[src/rtl/btn_pkg.sv]
// Shared state type and default timing for the button pulse generator.
package btn_pkg;

  localparam int DEB_W = 16;
  localparam int TMR_W = 24;

  localparam logic [DEB_W-1:0] DEB_CYCLES_DEF    = 16'd50000;
  localparam logic [TMR_W-1:0] REPEAT_DELAY_DEF  = 24'd10000000;
  localparam logic [TMR_W-1:0] REPEAT_PERIOD_DEF = 24'd2500000;

  typedef enum logic [1:0] {
    IDLE   = 2'd0,
    HOLD   = 2'd1,
    REPEAT = 2'd2
  } rpt_state_e;

  // A wait of N cycles counts N-1 down to 0; N=0 behaves like N=1.
  function automatic logic [TMR_W-1:0] tc_load(input logic [TMR_W-1:0] n);
    return (n == '0) ? '0 : n - 1'b1;
  endfunction

endpackage

[src/rtl/btn_debounce.sv]
// One button channel: two-flop synchronizer, consecutive-sample debouncer and
// registered rising-edge strobe.
module btn_debounce
  import btn_pkg::*;
#(
  parameter logic [DEB_W-1:0] DEB_CYCLES = DEB_CYCLES_DEF
) (
  input  logic clk,
  input  logic rst_n,
  input  logic btn_i,
  output logic lvl_o,
  output logic rise_o
);

  localparam logic [DEB_W-1:0] DEB_TC = (DEB_CYCLES == '0) ? '0 : DEB_CYCLES - 1'b1;

  logic [1:0]       sync_q, sync_d;
  logic [DEB_W-1:0] cnt_q, cnt_d;
  logic             deb_q, deb_d;
  logic             dly_q, dly_d;
  logic             rise_q, rise_d;

  always_comb begin
    sync_d = {sync_q[0], btn_i};
    deb_d  = deb_q;
    cnt_d  = '0;
    // A sample that agrees with the current level restarts the window.
    if (sync_q[1] != deb_q) begin
      if (cnt_q >= DEB_TC) deb_d = sync_q[1];
      else                 cnt_d = cnt_q + 1'b1;
    end
    dly_d  = deb_q;
    rise_d = deb_q & ~dly_q;
  end

  always_ff @(posedge clk or negedge rst_n) begin
    if (!rst_n) begin
      sync_q <= '0;
      cnt_q  <= '0;
      deb_q  <= 1'b0;
      dly_q  <= 1'b0;
      rise_q <= 1'b0;
    end else begin
      sync_q <= sync_d;
      cnt_q  <= cnt_d;
      deb_q  <= deb_d;
      dly_q  <= dly_d;
      rise_q <= rise_d;
    end
  end

  assign lvl_o  = deb_q;
  assign rise_o = rise_q;

endmodule

[src/rtl/btn_pulse_gen.sv]
// Increment/decrement/clear strobes from raw buttons, with optional hold-to-repeat.
// Define BTN_AUTO_REPEAT_EN to build the repeat FSMs and timers.
module btn_pulse_gen
  import btn_pkg::*;
#(
  parameter logic [DEB_W-1:0] DEB_CYCLES    = DEB_CYCLES_DEF,
  parameter logic [TMR_W-1:0] REPEAT_DELAY  = REPEAT_DELAY_DEF,
  parameter logic [TMR_W-1:0] REPEAT_PERIOD = REPEAT_PERIOD_DEF
) (
  input  logic clk,
  input  logic rst_n,
  input  logic btn_incr_i,
  input  logic btn_decr_i,
  input  logic btn_clr_i,
  output logic pulse_incr_o,
  output logic pulse_decr_o,
  output logic sft_rst_o
);

  logic [2:0] btn_raw, lvl, rise;
  logic [1:0] rpt;
  logic       block;
  logic       inc_ev, dec_ev;
  logic       pulse_incr_q, pulse_incr_d;
  logic       pulse_decr_q, pulse_decr_d;
  logic       sft_rst_q, sft_rst_d;

  assign btn_raw = {btn_clr_i, btn_decr_i, btn_incr_i};

  for (genvar g = 0; g < 3; g++) begin : g_deb
    btn_debounce #(.DEB_CYCLES(DEB_CYCLES)) u_deb (
      .clk    (clk),
      .rst_n  (rst_n),
      .btn_i  (btn_raw[g]),
      .lvl_o  (lvl[g]),
      .rise_o (rise[g])
    );
  end

  assign block = lvl[0] & lvl[1];

`ifdef BTN_AUTO_REPEAT_EN
  // state  | meaning
  // IDLE   | released, or held in an incr/decr conflict
  // HOLD   | pressed, counting down the initial repeat delay
  // REPEAT | pressed, strobing once per repeat period
  localparam logic [TMR_W-1:0] DLY_LD = tc_load(REPEAT_DELAY);
  localparam logic [TMR_W-1:0] PER_LD = tc_load(REPEAT_PERIOD);

  rpt_state_e       state_q [2];
  rpt_state_e       state_d [2];
  logic [TMR_W-1:0] tmr_q [2];
  logic [TMR_W-1:0] tmr_d [2];
  logic             block_q, block_d;

  always_comb begin
    block_d = block;
    for (int i = 0; i < 2; i++) begin
      state_d[i] = state_q[i];
      tmr_d[i]   = (tmr_q[i] != '0) ? tmr_q[i] - 1'b1 : '0;
      rpt[i]     = 1'b0;
      if (block || !lvl[i]) begin
        state_d[i] = IDLE;
      end else begin
        case (state_q[i])
          // Start on the press strobe, or when a conflict clears while still held.
          IDLE: begin
            if (rise[i] || block_q) begin
              state_d[i] = HOLD;
              tmr_d[i]   = DLY_LD;
            end
          end
          HOLD: begin
            if (tmr_q[i] == '0) begin
              rpt[i]     = 1'b1;
              state_d[i] = REPEAT;
              tmr_d[i]   = PER_LD;
            end
          end
          REPEAT: begin
            if (tmr_q[i] == '0) begin
              rpt[i]   = 1'b1;
              tmr_d[i] = PER_LD;
            end
          end
          default: state_d[i] = IDLE;
        endcase
      end
    end
  end

  always_ff @(posedge clk or negedge rst_n) begin
    if (!rst_n) begin
      block_q <= 1'b0;
      for (int i = 0; i < 2; i++) begin
        state_q[i] <= IDLE;
        tmr_q[i]   <= '0;
      end
    end else begin
      block_q <= block_d;
      for (int i = 0; i < 2; i++) begin
        state_q[i] <= state_d[i];
        tmr_q[i]   <= tmr_d[i];
      end
    end
  end
`else
  assign rpt = 2'b00;
`endif

  // Clear wins over incr/decr; simultaneous incr and decr cancel each other.
  always_comb begin
    inc_ev       = rise[0] | rpt[0];
    dec_ev       = rise[1] | rpt[1];
    sft_rst_d    = rise[2];
    pulse_incr_d = inc_ev & ~dec_ev & ~block & ~sft_rst_d;
    pulse_decr_d = dec_ev & ~inc_ev & ~block & ~sft_rst_d;
  end

  always_ff @(posedge clk or negedge rst_n) begin
    if (!rst_n) begin
      pulse_incr_q <= 1'b0;
      pulse_decr_q <= 1'b0;
      sft_rst_q    <= 1'b0;
    end else begin
      pulse_incr_q <= pulse_incr_d;
      pulse_decr_q <= pulse_decr_d;
      sft_rst_q    <= sft_rst_d;
    end
  end

  assign pulse_incr_o = pulse_incr_q;
  assign pulse_decr_o = pulse_decr_q;
  assign sft_rst_o    = sft_rst_q;

endmodule

[config.mk]
export PLATFORM = ihp-sg13g2
export DESIGN_NAME = btn_pulse_gen
export DESIGN_NICKNAME = d
export VERILOG_FILES = /design/src/rtl/btn_pkg.sv /design/src/rtl/btn_debounce.sv /design/src/rtl/btn_pulse_gen.sv
export SDC_FILE = /design/constraint.sdc
export NUM_CORES = 1
export LEC_CHECK = 0
export ABC_AREA = 0
export BUFFER_PORTS_ARGS = -buffer_cell sg13g2_buf_1
export CAP_MARGIN = 0
export CORE_UTILIZATION = 30
export CTS_CLUSTER_SIZE = 4
export DETAILED_ROUTE_END_ITERATION = 10
export GPL_ROUTABILITY_DRIVEN = 0
export GPL_TIMING_DRIVEN = 0
export PLACE_DENSITY = 0.43
export SYNTH_ARGS = -nofsm -noshare
export SYNTH_HDL_FRONTEND = slang
export SYNTH_SLANG_ARGS = --single-unit
[constraint.sdc]
create_clock -name clk -period 1.3 [get_ports clk]
set_input_delay 0.13 -clock clk [delete_from_list [all_inputs] [get_ports clk]]
set_output_delay 0.13 -clock clk [all_outputs]
set_load 0.02 [all_outputs]
[ihp-sg13g2_excerpts/config.mk]
# Some lines of ihp-sg13g2/config.mk
# A value set with ?= is a default, which the design's own settings replace.
export DONT_USE_CELLS += \
sg13g2_lgcp_1 \
sg13g2_sighold \
sg13g2_slgcp_1 \
sg13g2_dfrbp_2
export CORE_MARGIN ?= 17.5
export PLACE_DENSITY ?= 0.65
export MIN_ROUTING_LAYER    ?= Metal2
export MAX_ROUTING_LAYER    ?= Metal5
[ihp-sg13g2_excerpts/tech.lef]
# Some lines of ihp-sg13g2/lef/sg13g2_tech.lef
LAYER Metal2
  TYPE ROUTING ;
  DIRECTION VERTICAL ;
  PITCH 0.48 ;
  WIDTH 0.20 ;
END Metal2
LAYER Metal3
  TYPE ROUTING ;
  DIRECTION HORIZONTAL ;
  PITCH 0.42 ;
  WIDTH 0.20 ;
END Metal3
LAYER Metal4
  TYPE ROUTING ;
  DIRECTION VERTICAL ;
  PITCH 0.48 ;
  WIDTH 0.20 ;
END Metal4
LAYER Metal5
  TYPE ROUTING ;
  DIRECTION HORIZONTAL ;
  PITCH 0.42 ;
  WIDTH 0.20 ;
END Metal5
# Some lines of ihp-sg13g2/lef/sg13g2_stdcell.lef
SITE CoreSite
  CLASS CORE ;
  SIZE 0.48 BY 3.78 ;
END CoreSite
[ihp-sg13g2_excerpts/setRC.tcl]
# Some lines of ihp-sg13g2/setRC.tcl
# Resistance in kohm and capacitance in pF, per um of wire. Final timing uses extracted values instead.
set_layer_rc -layer Metal2 -resistance 2.53519E-03 -capacitance 1.69121E-04
set_layer_rc -layer Metal3 -resistance 1.54329E-03 -capacitance 1.82832E-04
set_layer_rc -layer Metal4 -resistance 6.31424E-04 -capacitance 1.66454E-04
set_layer_rc -layer Metal5 -resistance 6.84051E-04 -capacitance 8.57431E-05
set_wire_rc -signal -resistance 2.07259E-03 -capacitance 1.73072E-04
set_wire_rc -clock -resistance 2.48603E-03 -capacitance 1.44812E-04
[ihp-sg13g2_excerpts/cells.lib]
/* An excerpt, not the whole library; the values are those that the flow read. Cells: for some kinds
   of gate, the type with the most instances after synthesis of the first run. It also covers part
   of the worst setup path after synthesis of the first run. Delay tables are given for some arcs of
   that path, cut to the rows and columns near its slews and loads. Where several tables fit an
   arc's edges, the slowest sets its delay; tables that set no delay on this path are left out.
   Further tables are examples, with their first few index points only. Other cells, attributes and
   tables are omitted. */
/* ihp-sg13g2/lib/sg13g2_stdcell_typ_1p20V_25C.lib */
library (sg13g2_stdcell_typ_1p20V_25C) {
  delay_model : table_lookup;
  capacitive_load_unit (1,pf);
  leakage_power_unit : "1pW";
  time_unit : "1ns";
  voltage_unit : "1V";
  input_threshold_pct_fall : 50;
  input_threshold_pct_rise : 50;
  nom_temperature : 25;
  nom_voltage : 1.2;
  output_threshold_pct_fall : 50;
  output_threshold_pct_rise : 50;
  slew_lower_threshold_pct_fall : 20;
  slew_lower_threshold_pct_rise : 20;
  slew_upper_threshold_pct_fall : 80;
  slew_upper_threshold_pct_rise : 80;
  operating_conditions (sg13g2_stdcell_typ_1p20V_25C) {
    process : 1;
    temperature : 25;
    voltage : 1.2;
  }
  lu_table_template (TIMING_DELAY_7x7ds1) {
    variable_1 : input_net_transition;
    variable_2 : total_output_net_capacitance;
  }
  power_lut_template (passive_POWER_7x1ds1) {
    variable_1 : input_transition_time;
  }
  cell (sg13g2_a221oi_1) {
    area : 14.5152;
    pin (Y) {
      direction : "output";
      function : "!((A1*A2)+(B1*B2)+C1)";
      timing () {
        related_pin : "B1";
        timing_sense : negative_unate;
        timing_type : combinational;
        when : "(A1 * !A2 * B2 * !C1)";
        cell_rise (TIMING_DELAY_7x7ds1) {
          index_1 ("0.0186, 0.0966");
          index_2 ("0.001, 0.0234");
          values ( \
            "0.0954356, 0.296232", \
            "0.122105, 0.32595" \
          );
        }
      }
    }
    pin (A1) {
      direction : "input";
      capacitance : 0.00296655;
    }
    pin (A2) {
      direction : "input";
      capacitance : 0.00300247;
    }
    pin (B1) {
      direction : "input";
      capacitance : 0.00292453;
    }
    pin (B2) {
      direction : "input";
      capacitance : 0.00302059;
    }
    pin (C1) {
      direction : "input";
      capacitance : 0.0028559;
    }
  }
  cell (sg13g2_buf_16) {
    area : 45.36;
    pin (X) {
      direction : "output";
      function : "A";
      timing () {
        related_pin : "A";
        timing_sense : positive_unate;
        timing_type : combinational;
        cell_rise (TIMING_DELAY_7x7ds1) {
          index_1 ("0.0186, 0.0966, 0.174");
          index_2 ("0.001, 0.3744");
          values ( \
            "0.0559696, 0.129942", \
            "0.09361, 0.168776", \
            "0.118026, 0.195208" \
          );
        }
      }
    }
    pin (A) {
      direction : "input";
      capacitance : 0.0170499;
    }
  }
  cell (sg13g2_buf_8) {
    area : 23.5872;
    pin (X) {
      direction : "output";
      function : "A";
      timing () {
        related_pin : "A";
        timing_sense : positive_unate;
        timing_type : combinational;
        cell_rise (TIMING_DELAY_7x7ds1) {
          index_1 ("0.0186, 0.0966, 0.174");
          index_2 ("0.001, 0.1872, 0.312");
          values ( \
            "0.0558704, 0.128711, 0.172578", \
            "0.0936785, 0.167695, 0.211413", \
            "0.118276, 0.194256, 0.23788" \
          );
        }
      }
    }
    pin (A) {
      direction : "input";
      capacitance : 0.00856578;
    }
  }
  cell (sg13g2_dfrbpq_1) {
    area : 48.9888;
    cell_leakage_power : 510.516;
    pin (Q) {
      direction : "output";
      function : "IQ";
      timing () {
        related_pin : "CLK";
        timing_sense : non_unate;
        timing_type : rising_edge;
        cell_rise (TIMING_DELAY_7x7ds1) {
          index_1 ("0.0186, 0.0966");
          index_2 ("0.001, 0.0234");
          values ( \
            "0.156312, 0.221556", \
            "0.193883, 0.259702" \
          );
        }
      }
    }
    pin (CLK) {
      direction : "input";
      capacitance : 0.00276968;
      internal_power () {
        rise_power (passive_POWER_7x1ds1) {
          index_1 ("0.0186, 0.0966, 0.174");
          values ( \
            "0.0110468, 0.0106605, 0.0106869" \
          );
        }
      }
    }
    pin (D) {
      direction : "input";
      capacitance : 0.00141962;
    }
    pin (RESET_B) {
      direction : "input";
      capacitance : 0.00508666;
    }
    ff (IQ,IQN) {
      clear : "RESET_B'";
      clocked_on : "CLK";
      next_state : "D";
    }
  }
  cell (sg13g2_nand3_1) {
    area : 9.072;
    cell_leakage_power : 87.1848;
    pin (Y) {
      direction : "output";
      function : "!(A*B*C)";
    }
    pin (A) {
      direction : "input";
      capacitance : 0.00287977;
    }
    pin (B) {
      direction : "input";
      capacitance : 0.00300949;
    }
    pin (C) {
      direction : "input";
      capacitance : 0.00297917;
    }
  }
  cell (sg13g2_nand4_1) {
    area : 10.8864;
    pin (Y) {
      direction : "output";
      function : "!(A*B*C*D)";
      timing () {
        related_pin : "D";
        timing_sense : negative_unate;
        timing_type : combinational;
        cell_fall (TIMING_DELAY_7x7ds1) {
          index_1 ("0.0966, 0.174, 0.3294");
          index_2 ("0.001, 0.0234, 0.039");
          values ( \
            "0.108794, 0.289985, 0.412895", \
            "0.1265, 0.313436, 0.436884", \
            "0.15249, 0.354015, 0.480567" \
          );
        }
      }
    }
    pin (A) {
      direction : "input";
      capacitance : 0.00287103;
    }
    pin (B) {
      direction : "input";
      capacitance : 0.00301034;
    }
    pin (C) {
      direction : "input";
      capacitance : 0.00302907;
    }
    pin (D) {
      direction : "input";
      capacitance : 0.00299934;
    }
  }
  cell (sg13g2_nor2_1) {
    area : 7.2576;
    cell_leakage_power : 82.9235;
    pin (Y) {
      direction : "output";
      function : "!(A+B)";
    }
    pin (A) {
      direction : "input";
      capacitance : 0.00304068;
    }
    pin (B) {
      direction : "input";
      capacitance : 0.00291906;
    }
  }
  cell (sg13g2_nor2_2) {
    area : 10.8864;
    pin (Y) {
      direction : "output";
      function : "!(A+B)";
      timing () {
        related_pin : "A";
        timing_sense : negative_unate;
        timing_type : combinational;
        cell_fall (TIMING_DELAY_7x7ds1) {
          index_1 ("0.0186, 0.0966");
          index_2 ("0.001, 0.0234");
          values ( \
            "0.0236448, 0.0508169", \
            "0.0488899, 0.091966" \
          );
        }
      }
    }
    pin (A) {
      direction : "input";
      capacitance : 0.00580332;
    }
    pin (B) {
      direction : "input";
      capacitance : 0.00560432;
    }
  }
  cell (sg13g2_or3_1) {
    area : 12.7008;
    pin (X) {
      direction : "output";
      function : "(A+B+C)";
      timing () {
        related_pin : "B";
        timing_sense : positive_unate;
        timing_type : combinational;
        cell_rise (TIMING_DELAY_7x7ds1) {
          index_1 ("0.0186, 0.0966, 0.174, 0.3294");
          index_2 ("0.001, 0.0234");
          values ( \
            "0.0619402, 0.128653", \
            "0.100845, 0.168181", \
            "0.126526, 0.195142", \
            "0.163857, 0.234807" \
          );
        }
      }
    }
    pin (A) {
      direction : "input";
      capacitance : 0.00259423;
    }
    pin (B) {
      direction : "input";
      capacitance : 0.00252763;
    }
    pin (C) {
      direction : "input";
      capacitance : 0.00240308;
    }
  }
  cell (sg13g2_xnor2_1) {
    area : 14.5152;
    cell_leakage_power : 194.767;
    pin (Y) {
      direction : "output";
      function : "!(A^B)";
    }
    pin (A) {
      direction : "input";
      capacitance : 0.00562179;
    }
    pin (B) {
      direction : "input";
      capacitance : 0.00508831;
    }
  }
}
# The excerpt's cells in the synthesized netlist of the first run
# synth_cell_usage
cell	n	area_um2
dfrbpq_1	66	3233.3
nor2_1	40	290.3
xnor2_1	36	522.5
nor2_2	20	217.7
nand3_1	15	136.1
nand4_1	12	130.6
buf_8	4	94.3
a221oi_1	3	43.5
or3_1	3	38.1
buf_16	2	90.7
types not in the excerpt (11)	77	765.7
all cells	278	5563.0

# Worst setup path after synthesis of the first run, arc by arc
# Ideal clock, no wire load.
# synth_path_start
kind	reg2reg
launch_clk_at_ns	0.0000
# synth_path_arcs
cell	pins	edge_in_out	in_slew_ns	load_cap_pF	cell_delay_ns
dfrbpq_1	CLK->Q	rise->rise	0.0000	0.0227	0.2105
nand4_1	D->Y	rise->fall	0.1006	0.0036	0.1303
buf_4	A->X	fall->fall	0.0824	0.0272	0.1115
a221oi_1	B1->Y	fall->rise	0.0373	0.0056	0.1428
or3_1	B->X	rise->rise	0.1391	0.0087	0.1384
buf_8	A->X	rise->rise	0.0492	0.0354	0.0843
buf_16	A->X	rise->rise	0.0323	0.0576	0.0738
nor2_2	A->Y	rise->fall	0.0288	0.0014	0.0275
# synth_capture
t_arrival_ns	0.9191
t_required_ns	1.1802
slack_ns	0.2610

==> results of run 1 <==
synthesized netlist by cell type, drive strengths merged:
library cell | n | area [um^2]
xnor2 | 36 | 523
a221oi | 3 | 43.5
nand2 | 15 | 109
nor4 | 12 | 131
nor2 | 60 | 508
nor2b | 3 | 27.2
mux2 | 3 | 54.4
a21oi | 3 | 27.2
buf | 9 | 229
nor3 | 14 | 127
nand4 | 12 | 131
dfrbpq | 66 | 3230
and4 | 3 | 43.5
xor2 | 9 | 131
or3 | 3 | 38.1
a21o | 1 | 12.7
inv | 11 | 59.9
nand3 | 15 | 136
sequential cells by signal, indices dropped and copies added, names as in the netlist:
signal and cells:
pulse_incr_o 1, g_deb.u_deb.rise_o 3, sft_rst_o 1, pulse_decr_o 1
g_deb.u_deb.sync_q 6, g_deb.u_deb.lvl_o 3, g_deb.u_deb.cnt_q 48, g_deb.u_deb.dly_q 3
per-stage QoR:
stage / total power, mW / util [%] / worst slack, ns / cell area, um^2
5_1_grt: 4.64 / 36.4 / -0.0412 / 6540
6_report: 4.49 / 36.4 / 0.0683 / 6540
4_1_cts: 4.52 / 35.7 / 0.0149 / 6420
2_1_floorplan: 2.88 / - / 0.261 / 5560
3_5_place_dp: 2.93 / 31.9 / -0.343 / 5740
3_3_place_gp: 2.93 / 31.2 / -0.762 / 5610
metal layers:
metal | vias to the layer above | routed length (um) | GRT usage, % | part of all wire, %
Metal1 | 1140 | - | - | -
Metal2 | 922 | 4240 | 9.50 | 55
Metal3 | 14 | 3450 | 6.46 | 45
Metal4 | 0 | 21 | 0 | 0.27
Metal5 | - | 0 | 0 | 0
cell type report:
class / count / share of cell area (%)
clock buffers: 17 / 5.99
clock inverters: 14 / 1.17
inverters: 11 / 0.915
multi-input cells: 192 / 31.2
flip-flops and latches: 66 / 49.8
repair buffers: 48 / 7.46
plain buffers: 9 / 3.50
how the worst min path moves through the flow:
stage / end / slack [ns] / from / depth (start not counted)
detailed placement: g_deb[0].u_deb.sync_q[1]$_DFF_PN0_ / 0.19 / g_deb[0].u_deb.sync_q[0]$_DFF_PN0_ / 0
finish: g_deb[0].u_deb.sync_q[1]$_DFF_PN0_ / 0.20 / g_deb[0].u_deb.sync_q[0]$_DFF_PN0_ / 0
CTS: g_deb[0].u_deb.sync_q[1]$_DFF_PN0_ / 0.20 / g_deb[0].u_deb.sync_q[0]$_DFF_PN0_ / 0
global placement: g_deb[2].u_deb.sync_q[1]$_DFF_PN0_ / 0.19 / g_deb[2].u_deb.sync_q[0]$_DFF_PN0_ / 0
global route: g_deb[0].u_deb.sync_q[1]$_DFF_PN0_ / 0.20 / g_deb[0].u_deb.sync_q[0]$_DFF_PN0_ / 0
floorplan: g_deb[0].u_deb.sync_q[0]$_DFF_PN0_ / 0.16 / btn_incr_i / 0
cells by family (layout without fill, tap and decap cells):
family / after synthesis / count (layout) / share of synthesized area [%]
compound gates: 7 / 7 / 1.50
xor+xnor: 45 / 45 / 11.7
buf+inv: 20 / 99 / 5.19
flops: 66 / 66 / 58.1
mux: 3 / 3 / 0.978
simple gates: 137 / 137 / 22.5
repair_timing:
action | CTS | global route
pin swaps | 8 | 14
endpoints found under the setup margin | 28 | 26
hold buffers | 3 | 0
endpoints found under the hold margin | 3 | 0
gates resized for setup | 26 | 5
setup buffers | 9 | 12
power breakdown:
group	switching, mW	internal (mW)
sequential	0.0115	2.78
combinational	0.0729	0.0686
clock	0.598	0.959
==> impl_results.md, run 1 <==
- Share of cells above drive strength 1: 18.2%
- Crit-path max cell delay: 0.20 ns
- Crit path depth: 9
- Storage cell area: 3260 um^2
- CTS Buf Count: 17
- Fmax achieved: between 0.8 and 0.9 GHz
- First-pass GRT wire length: about 13000 um
- Commonest non-fill, non-tap cell in the layout: dfrbpq_1
- Final setup fails: 0
- Cell Count Post-Placement: 302
- R2R cell count: 9
- Vert. Die Dim: 171 um
- Worst Hold Class: reg -> reg
- First drt pass iteration count: 4
- Initial Utilization: a little under a third
- WP data required: 1.52 ns
- Syn_area_per_cell: 20.0 um^2
- Reg-to-Reg Start: g_deb[0].u_deb.cnt_q[2]$_DFF_PN0_
- Die Footprint: between 20000 and 30000 um^2
- Fillers: 1146
- Root buffer cell: buf_4
- Antenna diodes: 0
- Via density: 5.82
- Clock buffer depth: 2
- Largest net degree at the start of global routing: 17
- Mapped cell area: 5560 um^2
- Setup TNS: 0 ns
- Synth Register Bits: 66
- CTS tree: built
- Row cnt: 35
- Seq/Total Area, Yosys: 58.1%
- Hpwl dp: a little over 5000 um
- Worst hold slack: about 0.2 ns
- GRT Resource Usage Total: 3.92%
- Area of the multi-input gates: 2040 um^2
- Routed len/inst: ~22 um
- CP Max Fanout: 8
- Max H-tree Level: 4
- CP Cell Sequence: nand4_1 -> buf_4 -> buf_8 -> a221oi_1 -> or3_1 -> buf_8 -> buf_16 -> buf_16 -> nor2_2
- Syn Inst Count: 278
- Max-fanout violation count: 1
- Core footprint: 18000 um^2
- Setup CP Type: reg -> reg
- CP Capture Point: g_deb[0].u_deb.cnt_q[14]$_DFF_PN0_
- Initial antenna violation count: 0
- Actual slew at the worst max-slew pin: 0.276 ns
- Final Max Tran Viols: 0
- Crit. End Element: flop
- Routed vias: 2076
- Synth warn: 1
- Vias in the first global route: about 2200
- Slack of the worst reg-to-reg path: 0.07 ns
- Commonest non-fill, non-tap cells in the layout: 54 x dfrbpq_1, 40 x nor2_1, 38 x buf_1, 36 x xnor2_1, 25 x inv_1
- Status: finished, violations left
- Area growth syn-to-layout: 17.6%
- Critical-path top delay cell: a221oi_1
- Max VDD drop: around 6.1 mV
- Setup crit start kind: flop
- Syn nets: 283
- Final Skew: 0.00239 ns
- Violated checks: fanout limit
- Max Cap Violations: 0
- Slew Limit Headroom: 89.0%
- # IOs: 8
- CP top delay family: buffers and inverters
- Cell variety after synth: 21
- 1st-iter DRT viols: between 150 and 200
- Final Hold Viols: 0
- Tmin final: 1.23 ns
- Drt drc: 0
- Final Non-Filler Cells: 357
- PortBufs: 7
- Detailed-route wire length: just under 8000 um
- Die width: 171 um
- Worst-Skew Late Latency: approximately 0.33 ns
- Data arrival, critical path: 1.45 ns
- Clk slew on worst S/H paths: 0.03 ns
- Worst path buffer plus inverter count: 5
- GR Overflow Total: 0
- Worst Setup SP: g_deb[0].u_deb.cnt_q[2]$_DFF_PN0_
- Tap cells: 0
- Antenna Nets Post-Route: 0
- RR Endpoint: g_deb[0].u_deb.cnt_q[14]$_DFF_PN0_
- Final period utilization: 94.7%
- Clock sinks: 66
- RSZ-0062 raised after global routing: yes
- Leak Pwr: approximately 750 nW
- Nets: 350
- Power Dens Cells: ~700 nW/um^2
No activity file was read; power rests on OpenSTA's default activity.
==> run 2, diff against run 1 <==
RECOVER_POWER = 25   (was not set)
SYNTH_HIERARCHICAL = 1   (was not set)
==> run 2 against run 1 <==
Final area is 2.7% higher. Combinational power up 7%. First-iteration DRC count shrank 69%. Highest routed layer unchanged. Critical path depth increased by 1. Global-route usage is essentially flat. Non-clock buffer count is 12 higher. Total power up 0.25%. Sequential share of layout area shrank 1.3 points. The run still ends with fanout limit unresolved. Setup slack got worse by 0.032 ns. Register-to-register slack worse by 0.03 ns.
==> impl_results.md, run 2 <==
- Max Cap Violations: 0 (unchanged)
- Share of the synthesized area in the top cell type: 57.5% (was 58.1%)
- Tot Pwr: 4.50 mW (was 4.49 mW)
- Detailed-route wire length: 7960 um (was 7710 um)
- Post-synth top area cell: dfrbpq_1 (unchanged)
- # IOs: 8 (unchanged)
- CTS tree: built (unchanged)
- Slack of the worst reg-to-reg path: 0.04 ns (was 0.07 ns)
- Clk slew on worst S/H paths: 0.03 ns (about the same)
- Setup CP Type: reg -> reg (unchanged)
- DP Worst Slack: -0.332 ns (was -0.343 ns)
- First-pass GRT wire length: 12900 um (was 12700 um)
- Largest family of logic cells by synthesized area: simple AND/OR/NAND/NOR gates (unchanged)
- Largest net degree at the start of global routing: 17 (unchanged)
- Final Skew: 0.00304 ns (was 0.00239 ns)
- Routed vias: 2107 (was 2076)
- Worst hold slack: 0.197 ns (was 0.196 ns)
- Initial antenna violation count: 0 (unchanged)
- Routed len/inst: 21.6 um (about the same)
- Die Footprint: 29500 um^2 (was 29300 um^2)
- WP data required: 1.52 ns (about the same)
- DP Area: 5800 um^2 (was 5740 um^2)
- Antenna diodes: 0 (unchanged)
- Row cnt: 35 (unchanged)
- Biggest register: g_deb.u_deb/cnt_q (was g_deb.u_deb.cnt_q)
- Tmin final: 1.26 ns (was 1.23 ns)
- Worst Hold Class: reg -> reg (unchanged)
- Syn_area_per_cell: 20.2 um^2 (was 20.0 um^2)
- Seq/Total Area, Yosys: 57.5% (was 58.1%)
- Drt drc: 0 (unchanged)
- Slew Limit Headroom: 89.5% (was 89.0%)
- Worst-Skew Late Latency: 0.33 ns (about the same)
- Vert. Die Dim: 172 um (was 171 um)
- Data arrival, critical path: 1.48 ns (was 1.45 ns)
- Final worst slack: 0.0365 ns (was 0.0683 ns)
- Max H-tree Level: 4 (unchanged)
- Final period utilization: 97.2% (was 94.7%)
- Syn nets: 283 (unchanged)
- Final core occ: 37.3% (was 36.4%)
- Mapped cell area: 5620 um^2 (was 5560 um^2)
- Final setup fails: 0 (unchanged)
- Area contributors post-synth: dfrbpq_1 58%, xnor2_1 9.3%, nor2_2 5.8% (was dfrbpq_1 58%, xnor2_1 9.4%, nor2_1 5.2%)
- Most common cell in the netlist: dfrbpq_1 (unchanged)
- Compound-Gate Fraction of Synth Area: 1.48% (was 1.50%)
- Share of cells above drive strength 1: 20.3% (was 18.2%)
- Max reg flops: 48 (unchanged)
- Status: finished, violations left (unchanged)
- GRT Resource Usage Total: 3.94% (was 3.92%)
- PortBufs: 7 (unchanged)
- Ys flop type: dfrbpq_1 (unchanged)
- Clock buffer depth: 2 (unchanged)
- Power Dens Cells: 670 nW/um^2 (was 686 nW/um^2)
- Hpwl dp: 5240 um (was 5130 um)
- Max VDD drop: 6.43 mV (was 6.08 mV)
- Initial Utilization: 31.2% (was 31.0%)
- CP Max Fanout: 8 (unchanged)
- Root buffer cell: buf_4 (unchanged)
- Post-synthesis simple-gate area fraction: 22.9% (was 22.5%)
- Tap cells: 0 (unchanged)
- Synth Register Bits: 66 (unchanged)
- RSZ-0062 raised after global routing: yes (unchanged)
- Clock sinks: 66 (unchanged)
- Final Hold Viols: 0 (unchanged)
- Final Max Tran Viols: 0 (unchanged)
- Setup crit start kind: flop (unchanged)
- Syn Inst Count: 278 (unchanged)
- Top flop regs: g_deb.u_deb/cnt_q: 48 flops, g_deb.u_deb/sync_q: 6 flops (was g_deb.u_deb.cnt_q: 48 flops, g_deb.u_deb.sync_q: 6 flops)
- Post-synthesis mux area share: 0.968% (was 0.978%)
- Max-fanout violation count: 1 (unchanged)
- Commonest non-fill, non-tap cell in the layout: dfrbpq_1 (unchanged)
- Antenna Nets Post-Route: 0 (unchanged)
- First drt pass iteration count: 4 (unchanged)
- Commonest non-fill, non-tap cells in the layout: 55 x dfrbpq_1, 50 x buf_1, 36 x xnor2_1, 31 x nor2_2, 29 x nor2_1 (was 54 x dfrbpq_1, 40 x nor2_1, 38 x buf_1, 36 x xnor2_1, 25 x inv_1)
- Fmax achieved: 0.791 GHz (was 0.812 GHz)
- Core footprint: 18000 um^2 (about the same)
- Vias in the first global route: 2137 (was 2173)
- Via density: 5.71 (was 5.82)
- Leak Pwr: 740 nW (was 747 nW)
- Crit. End Element: flop (unchanged)
- Die width: 172 um (was 171 um)
- CTS Buf Count: 17 (unchanged)
- Area growth syn-to-layout: 19.5% (was 17.6%)
- 1st-iter DRT viols: 53 (was 172)
- Violated checks: fanout limit (unchanged)
- Actual slew at the worst max-slew pin: 0.263 ns (was 0.276 ns)
- Cell variety after synth: 21 (unchanged)
- Post-route cell area: 6720 um^2 (was 6540 um^2)
- XOR/XNOR share of the synthesized area: 11.6% (was 11.7%)
- Synth warn: 6 (was 1)
- Nets: 362 (was 350)
- Synth cell count leaders: 66 x dfrbpq_1, 36 x xnor2_1, 30 x nor2_1, 30 x nor2_2 (was 66 x dfrbpq_1, 40 x nor2_1, 36 x xnor2_1)
- GR Overflow Total: 0 (unchanged)
-- run 2: area by class of cell --
cell class,count,area [um^2]
multi-input cells,192,2080
repair buffers,60,606
inverters,11,59.9
plain buffers,9,250
fillers,1148,11300
flip-flops and latches,66,3250
clock inverters,14,76.2
clock buffers,17,392
-- run 2: cells by family (layout without fill, tap and decap cells) --
family,count (synthesis),count (layout)
and+or+nand+nor,137,137
DFF,66,66
xor gates and xnor gates,45,45
buffers and inverters,20,111
AOI/OAI and AO/OA,7,7
muxes,3,3
-- run 2: path summary, 6_finish.rpt --
check                                                   startpoint                                 end  depth (start not counted)
worst max-delay path             g_deb[1].u_deb/cnt_q[0]$_DFF_PN0_  g_deb[1].u_deb/cnt_q[12]$_DFF_PN0_                         10
worst max register to register   g_deb[1].u_deb/cnt_q[0]$_DFF_PN0_  g_deb[1].u_deb/cnt_q[12]$_DFF_PN0_                         10
worst min-delay path            g_deb[1].u_deb/sync_q[0]$_DFF_PN0_  g_deb[1].u_deb/sync_q[1]$_DFF_PN0_                          0
max in group asynchronous                                    rst_n   g_deb[1].u_deb/cnt_q[6]$_DFF_PN0_                          5
worst min register to register  g_deb[1].u_deb/sync_q[0]$_DFF_PN0_  g_deb[1].u_deb/sync_q[1]$_DFF_PN0_                          0
min in group asynchronous                                    rst_n  g_deb[0].u_deb/cnt_q[13]$_DFF_PN0_                          3
-- run 2: timing repair --
item | 4_1_cts | 5_1_grt
setup buffers | 10 | 25
setup endpoints to repair | 30 | 25
hold buffers | 3 | 0
endpoints found under the hold margin | 3 | 0
pin swaps | 8 | 16
gates resized for setup | 23 | 10
-- run 2: metrics by stage --
| stage | cells | TNS, ns |
|---|---|---|
| after global routing | 369 | -0.265 |
| after detailed placement | 302 | -7.32 |
| final | 369 | 0 |
| after floorplan | 278 | 0 |
| after global placement | 285 | -50.14 |
| after CTS | 346 | -0.0410 |
-- run 2: worst max-delay path: stages (launching register included) --
cell and delay (ns):
dfrbpq_2 0.20, nand4_1 0.12, buf_4 0.11, buf_8 0.08, a221oi_1 0.17, buf_1 0.11
or3_1 0.10, buf_8 0.09, buf_16 0.07, buf_16 0.07, nor2_2 0.03
-- run 2: power breakdown --
part           switching, mW  internal (mW)  total [mW]
combinational         0.0736         0.0772       0.151
sequential            0.0155           2.78        2.80
clock                  0.596          0.959        1.56
total                  0.685           3.82        4.50
-- run 2: routing by layer --
layer / routed length, um / vias to the layer above / share of wire, % / track usage, %
Metal1: - / 1160 / - / -
Metal2: 4400 / 933 / 55 / 9.82
Metal3: 3520 / 14 / 44 / 6.29
Metal4: 31 / 0 / 0.39 / 0
Metal5: 0 / - / 0 / 0
